`src/rtl/ins_mem_pkg.sv`:
```
// Shared constants for the instruction-memory subsystem: arbiter FSM states
// and index-width helper, reused by the processor top.
package ins_mem_pkg;

   typedef enum logic [1:0] {
      ST_LOAD  = 2'd0,
      ST_RUN   = 2'd1,
      ST_DRAIN = 2'd2
   } state_t;

   // Width of an index into n items; never zero so single-core builds still elaborate.
   function automatic int idx_width(input int n);
      return (n > 1) ? $clog2(n) : 1;
   endfunction

endpackage

```
`src/rtl/ins_mem_arbiter_rr.sv`:
```
// Round-robin selector: scans from (last_grant+1) mod N and returns the first
// requester as a one-hot grant plus its index.
module rr_arbiter #(
   parameter int unsigned N     = 4,
   parameter int unsigned IDX_W = 2
) (
   input  logic [N-1:0]     req,
   input  logic [IDX_W-1:0] last_grant,
   output logic [N-1:0]     gnt,
   output logic [IDX_W-1:0] index
);

   logic             found;
   int unsigned      cand;
   logic [IDX_W-1:0] sel;

   always_comb begin
      gnt   = '0;
      index = '0;
      found = 1'b0;
      cand  = 32'd0;
      sel   = '0;
      for (int unsigned i = 1; i <= N; i++) begin
         cand = (32'(last_grant) + i) % N;
         sel  = IDX_W'(cand);
         if (!found && req[sel]) begin
            gnt[sel] = 1'b1;
            index    = sel;
            found    = 1'b1;
         end
      end
   end

endmodule

```
`src/rtl/ins_mem_arbiter.sv`:
```
// Instruction-memory port arbiter: host programs the RAM in LOAD, cores fetch
// round-robin in RUN through a two-stage read pipeline, DRAIN lets reads retire.
module ins_mem_arbiter
   import ins_mem_pkg::*;
#(
   parameter int CORE_COUNT = 4,
   parameter int WIDTH      = 8,
   parameter int DEPTH      = 256,
   parameter int ADDR_WIDTH = $clog2(DEPTH)
) (
   input  logic                             clk,
   input  logic                             rst,
   input  logic                             start,
   input  logic                             load_req,
   input  logic                             host_wrEn,
   input  logic [ADDR_WIDTH-1:0]            host_addr,
   input  logic [WIDTH-1:0]                 host_dataIn,
   input  logic [CORE_COUNT-1:0]            core_req,
   input  logic [CORE_COUNT*ADDR_WIDTH-1:0] core_addr,
   output logic [CORE_COUNT-1:0]            core_gnt,
   output logic [CORE_COUNT-1:0]            core_rvalid,
   output logic [WIDTH-1:0]                 core_rdata,
   output logic                             ram_wrEn,
   output logic [ADDR_WIDTH-1:0]            ram_addr,
   output logic [WIDTH-1:0]                 ram_dataIn,
   input  logic [WIDTH-1:0]                 ram_dataOut,
   output logic                             running
);

   localparam int IDX_W = idx_width(CORE_COUNT);

   state_t                  state, state_next;
   logic [IDX_W-1:0]        last_grant, arb_idx, s1_idx;
   logic                    s1_valid, grant;
   logic [CORE_COUNT-1:0]   arb_req, arb_gnt, rv_next;
   logic [ADDR_WIDTH-1:0]   win_addr;

   assign arb_req  = (state == ST_RUN) ? core_req : '0;
   assign grant    = |arb_gnt;
   assign core_gnt = arb_gnt;
   assign running  = (state == ST_RUN);

   rr_arbiter #(
      .N     (CORE_COUNT),
      .IDX_W (IDX_W)
   ) u_rr (
      .req        (arb_req),
      .last_grant (last_grant),
      .gnt        (arb_gnt),
      .index      (arb_idx)
   );

   always_comb begin
      win_addr = '0;
      for (int unsigned i = 0; i < CORE_COUNT; i++) begin
         if (arb_gnt[i]) win_addr = core_addr[i*ADDR_WIDTH +: ADDR_WIDTH];
      end
   end

   always_comb begin
      for (int unsigned i = 0; i < CORE_COUNT; i++) begin
         rv_next[i] = s1_valid && (s1_idx == IDX_W'(i));
      end
   end

   always_comb begin
      state_next = state;
      ram_wrEn   = 1'b0;
      ram_addr   = '0;
      ram_dataIn = '0;
      unique case (state)
         ST_LOAD: begin
            ram_wrEn   = host_wrEn & ~rst;
            ram_addr   = host_addr;
            ram_dataIn = host_dataIn;
            if (start) state_next = ST_RUN;
         end
         ST_RUN: begin
            if (grant) ram_addr = win_addr;
            if (load_req) state_next = ST_DRAIN;
         end
         // No grants here, so the read in stage 1 retires this cycle and both stages are empty next cycle.
         ST_DRAIN: state_next = ST_LOAD;
         default:  state_next = ST_LOAD;
      endcase
   end

   always_ff @(posedge clk or posedge rst) begin
      if (rst) begin
         state       <= ST_LOAD;
         last_grant  <= IDX_W'(CORE_COUNT - 1);
         s1_valid    <= 1'b0;
         s1_idx      <= '0;
         core_rvalid <= '0;
         core_rdata  <= '0;
      end else begin
         state       <= state_next;
         s1_valid    <= grant;
         if (grant) begin
            s1_idx     <= arb_idx;
            last_grant <= arb_idx;
         end
         core_rvalid <= rv_next;
         if (s1_valid) core_rdata <= ram_dataOut;
      end
   end

endmodule

```
`config.mk`:
```
export PLATFORM = ihp-sg13g2
export DESIGN_NAME = ins_mem_arbiter
export DESIGN_NICKNAME = d
export VERILOG_FILES = /design/src/rtl/ins_mem_pkg.sv /design/src/rtl/ins_mem_arbiter_rr.sv /design/src/rtl/ins_mem_arbiter.sv
export SDC_FILE = /design/constraint.sdc
export NUM_CORES = 1
export LEC_CHECK = 0
export BUFFER_PORTS_ARGS = -buffer_cell sg13g2_buf_4
export CAP_MARGIN = 20
export CORE_ASPECT_RATIO = 0.9
export CORE_MARGIN = 17
export CORE_UTILIZATION = 44
export DETAILED_ROUTE_END_ITERATION = 16
export GPL_TIMING_DRIVEN = 0
export MAX_ROUTING_LAYER = Metal4
export PLACE_DENSITY = 0.91
export SLEW_MARGIN = 20
export SYNTH_ARGS = -nofsm -noshare
export SYNTH_HDL_FRONTEND = slang
export SYNTH_HIERARCHICAL = 1
export SYNTH_SLANG_ARGS = --single-unit
```
`constraint.sdc`:
```
create_clock -name clk -period 3.1 [get_ports clk]
set_input_delay 0.93 -clock clk [delete_from_list [all_inputs] [get_ports clk]]
set_output_delay 0.93 -clock clk [all_outputs]
set_load 0.01 [all_outputs]
```
==> impl_metrics.xml, run 1 <==
<?xml version="1.0" encoding="UTF-8"?>
<metrics>
  <group name="yosys">
    <metric name="synth.net_count" unit="">229</metric>
    <metric name="netlist_instances" unit="">164</metric>
    <metric name="ys_seq_area_share" unit="%">40.0</metric>
    <metric name="ys.flop_type" unit="">sg13g2_dfrbpq_1</metric>
    <metric name="synthesis.area" unit="um2">2330</metric>
    <metric name="synth.avg_cell_area" unit="um2">14.2</metric>
    <metric name="flip_flop_and_latch_count_after_synthesis" unit="">19</metric>
    <metric name="synth.yosys.warnings" unit="">4</metric>
    <metric name="yosys.cell_types.count" unit="">21</metric>
  </group>
  <group name="grt">
    <metric name="grtUsageTotal" unit="%">12.1</metric>
    <metric name="first_pass_grt_wire_length" unit="um">10700</metric>
    <metric name="vias_in_the_first_global_route" unit="">1507</metric>
    <metric name="grt_overflow_total" unit="">0</metric>
    <metric name="grt_antenna_before_repair" unit="">0</metric>
    <metric name="pin_count_of_the_biggest_net_entering_global_routing" unit="">9</metric>
  </group>
  <group name="placed_design">
    <metric name="hpwlAfterDp" unit="um">6190</metric>
    <metric name="gpl.final_weighted_congestion" unit="">0.629</metric>
    <metric name="placed_cell_areas" unit="um2">3810</metric>
    <metric name="dp_slack" unit="ns">-0.138</metric>
    <metric name="place_inst" unit="">270</metric>
    <metric name="port_buffers" unit="">98</metric>
  </group>
  <group name="worst_setup_path">
    <metric name="critical_path.endpoint_type" unit="">output pin</metric>
    <metric name="critical_path.most_common_cell" unit="">sg13g2_buf_4</metric>
    <metric name="setup.worst_path.start_class" unit="">primary input</metric>
    <metric name="timing.critical_path.fanout_max" unit="">8</metric>
    <metric name="setup.worst_path.class" unit="">in -&gt; out</metric>
    <metric name="crit_path_max_incr_delay" unit="ns">0.16</metric>
    <metric name="path_cells" unit="">buf_4 -&gt; and2_2 -&gt; nor2_2 -&gt; o21ai_1 -&gt; a21oi_2 -&gt; buf_2 -&gt; buf_4 -&gt; a21oi_1 -&gt; o21ai_1 -&gt; a221oi_1 -&gt; buf_4</metric>
    <metric name="worst-endpoint-arrival" unit="ns">2.09</metric>
    <metric name="worst_ep_required_time" unit="ns">2.17</metric>
    <metric name="r2r_setup_slack" unit="ns">1.21</metric>
    <metric name="slowest_stage" unit="">sg13g2_a221oi_1</metric>
  </group>
  <group name="timing">
    <metric name="report.final.hold_viol_count" unit="">0</metric>
    <metric name="post-route-period-util" unit="%">97.5</metric>
    <metric name="finalMaxSlewViolations" unit="">0</metric>
    <metric name="setup_tns" unit="ns">0</metric>
    <metric name="pins_over_their_fanout_limit" unit="">0</metric>
    <metric name="fmaxAchievable" unit="MHz">331</metric>
    <metric name="worst_pin_slew" unit="ns">0.267</metric>
    <metric name="period_needed" unit="ns">3.02</metric>
    <metric name="worst_hold_margin" unit="ns">0.287</metric>
    <metric name="fin_skew" unit="ns">0.00263</metric>
    <metric name="timing.final.setup_violations" unit="">0</metric>
    <metric name="final.setup.worst_slack" unit="ns">0.0778</metric>
    <metric name="max_slew_margin" unit="%">89.3</metric>
  </group>
  <group name="drt">
    <metric name="via_count" unit="">1560</metric>
    <metric name="wire_per_inst" unit="um">26.3</metric>
    <metric name="drt.antenna.violating_nets" unit="">0</metric>
    <metric name="dr.first_iter.drc_count" unit="">79</metric>
    <metric name="drt-total-wl" unit="um">7390</metric>
    <metric name="detailedRoute.firstPassIterationCount" unit="">4</metric>
    <metric name="remaining_drc_errors" unit="">0</metric>
    <metric name="via_per_inst" unit="">5.55</metric>
  </group>
  <group name="finish">
    <metric name="num_antenna_cells" unit="">0</metric>
    <metric name="final_nets" unit="">347</metric>
    <metric name="post-route-cell-area" unit="um2">3980</metric>
    <metric name="post-route-util" unit="%">81.2</metric>
    <metric name="finish.cell_count_without_fillers" unit="">281</metric>
    <metric name="drive_above_1_share" unit="%">43.4</metric>
    <metric name="area_growth_syn_to_layout" unit="%">71.1</metric>
  </group>
  <group name="floorplan">
    <metric name="top_level_ports" unit="">99</metric>
    <metric name="initial_utilization" unit="%">47.4</metric>
    <metric name="num_rows" unit="">17</metric>
    <metric name="dieArea" unit="um2">11400</metric>
    <metric name="die_w" unit="um">111</metric>
    <metric name="design.core.area" unit="um2">4900</metric>
    <metric name="tap_cells" unit="">0</metric>
    <metric name="floorplan.die.height" unit="um">103</metric>
  </group>
  <group name="power_and_ir_drop">
    <metric name="power.total" unit="mW">1.24</metric>
    <metric name="worst_ir_drop_vdd" unit="mV">3.89</metric>
    <metric name="power_density" unit="nW/um2">311</metric>
    <metric name="power_leakage" unit="nW">98.3</metric>
  </group>
  <group name="clock_tree">
    <metric name="tritoncts" unit="">done</metric>
    <metric name="clock_latency" unit="ns">0.18</metric>
    <metric name="numClockSinks" unit="">19</metric>
    <metric name="cts_htree_levels" unit="">2</metric>
    <metric name="path_clk_slew" unit="ns">0.04</metric>
    <metric name="cts-root-buf" unit="">sg13g2_buf_4</metric>
    <metric name="cts_made_buffers" unit="">5</metric>
    <metric name="max-clock-path-buffers" unit="">2</metric>
  </group>
  <group name="job">
    <metric name="max_cap_viol_count" unit="">0</metric>
  </group>
  <group name="worst_hold_path">
    <metric name="hold_path.class" unit="">reg -&gt; reg</metric>
  </group>
  <group name="outcome">
    <metric name="outcome" unit="">finished, final reports clean</metric>
  </group>
</metrics>
## critical path: cells and delay by family
kind | cells | cell delay [ns]
AOI/OAI and AO/OA | 5 | 0.55
and+or+nand+nor | 2 | 0.20
buffers and inverters | 4 | 0.42
## metal layers
metal / GRT usage (%) / wire, um
Metal2: 22.6 / 3870
Metal3: 13.3 / 3190
Metal4: 0 / 322
Metal5: - / 0
## layout make-up
cell class              count  area [um2]
plain buffers               5        61.7
clock buffers               5        72.6
clock inverters             1        5.44
fillers                   202         924
inverters                  21         114
multi-input cells         118        1260
flip-flops and latches     19         931
repair buffers            112        1540
## layout by cell type, fill, tap and decap left out, types with 3 or more instances in the layout
cell type,Yosys,layout
sg13g2_buf_4,1,106
sg13g2_mux2_1,11,11
sg13g2_buf_1,3,14
sg13g2_nor2b_1,7,6
sg13g2_nand2_1,11,11
sg13g2_a221oi_1,9,9
sg13g2_o21ai_1,25,25
sg13g2_inv_1,21,22
sg13g2_nand2b_1,8,7
sg13g2_and3_1,3,3
sg13g2_nor2_1,6,3
sg13g2_dfrbpq_1,19,19
sg13g2_and2_1,15,11
sg13g2_nor2_2,1,4
sg13g2_a21oi_1,15,13
sg13g2_and2_2,0,4
## where the power goes
part	total, mW	switching (mW)	internal [mW]
clock	0.115	0.0544	0.0602
sequential	0.512	0.0395	0.472
combinational	0.613	0.277	0.336
total	1.24	0.371	0.868
## what timing repair did
item,4_1_cts,5_1_grt
resized for setup,8,8
pin swaps,0,6
endpoints found under the setup margin,8,8
hold buffers,0,0
setup buffers,0,6
## registers in the layout (all words and copies together), names as in the netlist
signal	cells
core_rdata	8
core_rvalid	4
last_grant	2
s1_idx	2
s1_valid	1
state	2
## synth_stat cells, types with 2 or more instances
| cell | n | area, um2 |
|---|---|---|
| sg13g2_and2_1 | 15 | 136 |
| sg13g2_mux2_1 | 11 | 200 |
| sg13g2_a22oi_1 | 2 | 21.7 |
| sg13g2_a21oi_1 | 15 | 136 |
| sg13g2_a221oi_1 | 9 | 131 |
| sg13g2_nand2_1 | 11 | 79.8 |
| sg13g2_inv_1 | 21 | 114 |
| sg13g2_dfrbpq_1 | 19 | 931 |
| sg13g2_nor3_1 | 3 | 27.2 |
| sg13g2_buf_1 | 3 | 21.8 |
| sg13g2_o21ai_1 | 25 | 227 |
| sg13g2_nand2b_1 | 8 | 72.6 |
| sg13g2_nor2_1 | 6 | 43.5 |
| sg13g2_nor2b_1 | 7 | 63.5 |
| sg13g2_and3_1 | 3 | 38.1 |
## worst paths after layout
path,endpoint,cells after the start,from
worst max-delay path,ram_addr[3],11,core_req[0]
worst min-delay path,last_grant[1],2,last_grant[1]
worst max register to register,s1_idx[0],11,state[0]
worst min register to register,last_grant[1],2,last_grant[1]
max in group asynchronous,last_grant[0],4,rst
min in group asynchronous,state[0],3,rst
## cells by family (layout without fill, tap and decap cells)
family | count (synthesis) | after routing | share of synthesized area, %
AOI/OAI and AO/OA | 51 | 51 | 22.2
and+or+nand+nor | 56 | 56 | 21.4
muxes | 11 | 11 | 8.58
DFF | 19 | 19 | 40.0
buffers and inverters | 27 | 144 | 7.88
Note: power is estimated with default switching activity, not from simulation.
==> run 2, diff against run 1 <==
--- a/config.mk
+++ b/config.mk
@@ -9,11 +9,12 @@
 export CAP_MARGIN = 20
 export CORE_ASPECT_RATIO = 0.9
 export CORE_MARGIN = 17
-export CORE_UTILIZATION = 44
+export CORE_UTILIZATION = 45
+export CTS_BUF_LIST = sg13g2_buf_8
 export DETAILED_ROUTE_END_ITERATION = 16
 export GPL_TIMING_DRIVEN = 0
 export MAX_ROUTING_LAYER = Metal4
-export PLACE_DENSITY = 0.91
+export PLACE_DENSITY = 0.93
 export SLEW_MARGIN = 20
 export SYNTH_ARGS = -nofsm -noshare
 export SYNTH_HDL_FRONTEND = slang
==> run 2 against run 1 <==
Against the previous run:
- global-route usage is 1.2 points higher
- critical endpoint unchanged
- critical path type unchanged
- die area decreased by 1.5%
- cell area is 1.6% higher
- final cell count up 0.71%
- critical path depth unchanged
- highest routed layer unchanged
- register-to-register slack lost 0.07 ns
- sequential power up 0.8%
==> impl_metrics.xml, run 2 (same netlist as run 1, synthesis figures left out) <==
<?xml version="1.0" encoding="UTF-8"?>
<metrics>
  <group name="worst_setup_path">
    <metric name="r2r-end" unit="">s1_idx[0]</metric>
    <metric name="crit_path_max_incr_delay" unit="ns">0.16</metric>
    <metric name="setup.worst_path.start_class" unit="">primary input</metric>
    <metric name="slowest_stage" unit="">sg13g2_a221oi_1</metric>
    <metric name="setup.worst_path.class" unit="">in -&gt; out</metric>
    <metric name="r2r_setup_slack" unit="ns">1.14</metric>
    <metric name="path_cells" unit="">buf_4 -&gt; and2_2 -&gt; nor2_2 -&gt; o21ai_1 -&gt; a21oi_2 -&gt; buf_2 -&gt; buf_4 -&gt; and2_1 -&gt; o21ai_1 -&gt; a221oi_1 -&gt; buf_4</metric>
    <metric name="timing.critical_path.fanout_max" unit="">8</metric>
    <metric name="worst-endpoint-arrival" unit="ns">2.09</metric>
    <metric name="critical_path.most_common_cell" unit="">sg13g2_buf_4</metric>
    <metric name="worst_ep_required_time" unit="ns">2.17</metric>
    <metric name="r2r-start" unit="">state[0]</metric>
    <metric name="critical_path.endpoint_type" unit="">output pin</metric>
    <metric name="r2r.worst_path.cells" unit="">10</metric>
  </group>
  <group name="worst_hold_path">
    <metric name="hold_ep" unit="">core_rvalid[2]</metric>
    <metric name="worstHoldPathCells" unit="">2</metric>
    <metric name="hold_path.class" unit="">reg -&gt; reg</metric>
    <metric name="worstHoldStart" unit="">s1_valid</metric>
  </group>
  <group name="power_and_ir_drop">
    <metric name="p_int" unit="uW">932</metric>
    <metric name="combinational_cell_fraction_of_total_power" unit="%">47.4</metric>
    <metric name="worst_ir_drop_vdd" unit="mV">5.61</metric>
    <metric name="power_frac_clock" unit="%">13.8</metric>
    <metric name="power_density" unit="nW/um2">328</metric>
    <metric name="switching_share" unit="%">29.8</metric>
    <metric name="power.share.sequential" unit="%">38.9</metric>
    <metric name="net-switching-power" unit="uW">396</metric>
    <metric name="power_leakage" unit="nW">97.3</metric>
  </group>
  <group name="clock_tree">
    <metric name="cts-root-buf" unit="">sg13g2_buf_8</metric>
    <metric name="max-clock-path-buffers" unit="">2</metric>
    <metric name="numClockSinks" unit="">19</metric>
    <metric name="path_clk_slew" unit="ns">0.03</metric>
    <metric name="cts_made_buffers" unit="">5</metric>
    <metric name="tritoncts" unit="">done</metric>
    <metric name="cts_htree_levels" unit="">2</metric>
    <metric name="clock_latency" unit="ns">0.14</metric>
    <metric name="cts-hold-fix-buffers" unit="">0</metric>
  </group>
  <group name="placed_design">
    <metric name="port_buffers" unit="">98</metric>
    <metric name="hpwlAfterDp" unit="um">6040</metric>
    <metric name="place_inst" unit="">270</metric>
    <metric name="gpl.final_weighted_congestion" unit="">0.660</metric>
    <metric name="dp_slack" unit="ns">-0.112</metric>
  </group>
  <group name="timing">
    <metric name="worst_pin_slew" unit="ns">0.258</metric>
    <metric name="finalMaxSlewViolations" unit="">0</metric>
    <metric name="rsz_0062_raised_after_global_routing" unit="">no</metric>
    <metric name="fin_skew" unit="ns">0.00180</metric>
    <metric name="period_needed" unit="ns">3.02</metric>
    <metric name="pins_over_their_fanout_limit" unit="">0</metric>
    <metric name="final.setup.worst_slack" unit="ns">0.0776</metric>
    <metric name="max_slew_margin" unit="%">89.7</metric>
    <metric name="report.final.hold_viol_count" unit="">0</metric>
    <metric name="post-route-period-util" unit="%">97.5</metric>
    <metric name="timing.final.setup_violations" unit="">0</metric>
    <metric name="fmaxAchievable" unit="MHz">331</metric>
  </group>
  <group name="floorplan">
    <metric name="tap_cells" unit="">0</metric>
    <metric name="floorplan.die.height" unit="um">102</metric>
    <metric name="top_level_ports" unit="">99</metric>
    <metric name="design.core.area" unit="um2">4840</metric>
    <metric name="num_rows" unit="">17</metric>
    <metric name="die_w" unit="um">110</metric>
    <metric name="initial_utilization" unit="%">48.0</metric>
    <metric name="dieArea" unit="um2">11200</metric>
  </group>
  <group name="finish">
    <metric name="area_growth_syn_to_layout" unit="%">73.9</metric>
    <metric name="regArea" unit="um2">931</metric>
    <metric name="multi_input_comb_area" unit="um2">1250</metric>
    <metric name="num_antenna_cells" unit="">0</metric>
    <metric name="largest_register_ffs" unit="">8</metric>
    <metric name="drive_above_1_share" unit="%">43.5</metric>
    <metric name="fillers" unit="">169</metric>
    <metric name="most-common-layout-cells" unit="">sg13g2_buf_4, sg13g2_o21ai_1, sg13g2_inv_1, sg13g2_dfrbpq_1, sg13g2_buf_1</metric>
    <metric name="final_nets" unit="">349</metric>
    <metric name="finish.cell_count_without_fillers" unit="">283</metric>
    <metric name="final_common_cell" unit="">sg13g2_buf_4</metric>
    <metric name="reg.largest.list" unit="">core_rdata x8, core_rvalid x4</metric>
    <metric name="max_flop_register" unit="">core_rdata</metric>
  </group>
  <group name="grt">
    <metric name="grtUsageTotal" unit="%">13.3</metric>
    <metric name="first_pass_grt_wire_length" unit="um">11700</metric>
    <metric name="pin_count_of_the_biggest_net_entering_global_routing" unit="">9</metric>
    <metric name="grt_overflow_total" unit="">0</metric>
    <metric name="vias_in_the_first_global_route" unit="">1563</metric>
    <metric name="grt_antenna_before_repair" unit="">0</metric>
  </group>
  <group name="drt">
    <metric name="remaining_drc_errors" unit="">0</metric>
    <metric name="via_per_inst" unit="">5.89</metric>
    <metric name="via_count" unit="">1666</metric>
    <metric name="detailedRoute.firstPassIterationCount" unit="">4</metric>
    <metric name="drt.antenna.violating_nets" unit="">0</metric>
    <metric name="drt-total-wl" unit="um">7990</metric>
    <metric name="wire_per_inst" unit="um">28.2</metric>
    <metric name="dr.first_iter.drc_count" unit="">166</metric>
  </group>
  <group name="job">
    <metric name="max_cap_viol_count" unit="">0</metric>
  </group>
  <group name="outcome">
    <metric name="outcome" unit="">finished, final reports clean</metric>
  </group>
</metrics>
==> run 2: worst max path at each step <==
stage                      from     endpoint  slack, ns  cells past startpoint
floorplan           core_req[3]  ram_addr[1]       0.24                      8
global placement    core_req[3]  ram_addr[3]      -0.09                      9
detailed placement  core_req[3]  ram_addr[2]      -0.11                     11
CTS                 core_req[1]  ram_addr[3]       0.02                     11
global route        core_req[1]  ram_addr[3]      0.003                     11
finish              core_req[1]  ram_addr[3]       0.08                     11
==> run 2: timing repair <==
action | CTS | global route
setup buffers | 2 | 5
setup endpoints to repair | 8 | 7
pin swaps | 2 | 4
resized for setup | 8 | 7
cloned | 0 | 0
==> run 2: metal layers <==
layer	vias up	wire length, um	part of all wire, %	global-route usage [%]
Metal2	755	4240	53	26.4
Metal4	0	496	6.2	0
Metal5	-	0	0	-
Metal3	97	3250	41	13.5
Metal1	814	-	-	-
==> run 2: metrics by stage <==
step / hold WS [ns] / util, % / power (mW) / instance area [um2] / setup TNS [ns]
2_1_floorplan: 0.253 / - / 0.819 / 2330 / 0
3_3_place_gp: 0.270 / 77.4 / 1.08 / 3750 / -0.373
5_1_grt: 0.293 / 83.5 / 1.40 / 4040 / 0
3_5_place_dp: 0.273 / 78.6 / 1.10 / 3810 / -0.647
6_report: 0.285 / 83.5 / 1.33 / 4040 / 0
4_1_cts: 0.281 / 82.3 / 1.32 / 3990 / 0
==> run 2: layout make-up <==
type | instances | share of cell area [%]
plain buffers | 6 | 1.70
clock buffers | 5 | 2.92
clock inverters | 1 | 0.135
inverters | 21 | 2.83
multi-input cells | 118 | 31.0
flip-flops and latches | 19 | 23.0
repair buffers | 113 | 38.4
==> run 2: worst max-delay path, delay by kind of cell <==
kind,cells,cell delay [ns]
compound gates,4,0.43
simple gates,3,0.26
buf+inv,4,0.47
==> run 2: power by group through the flow <==
stage / logic (mW) / clock network (mW) / registers, mW
floorplan: 0.301 / 0 / 0.518
global placement: 0.568 / 0 / 0.512
detailed placement: 0.588 / 0 / 0.515
CTS: 0.614 / 0.185 / 0.516
global route: 0.675 / 0.198 / 0.524
finish: 0.629 / 0.183 / 0.516
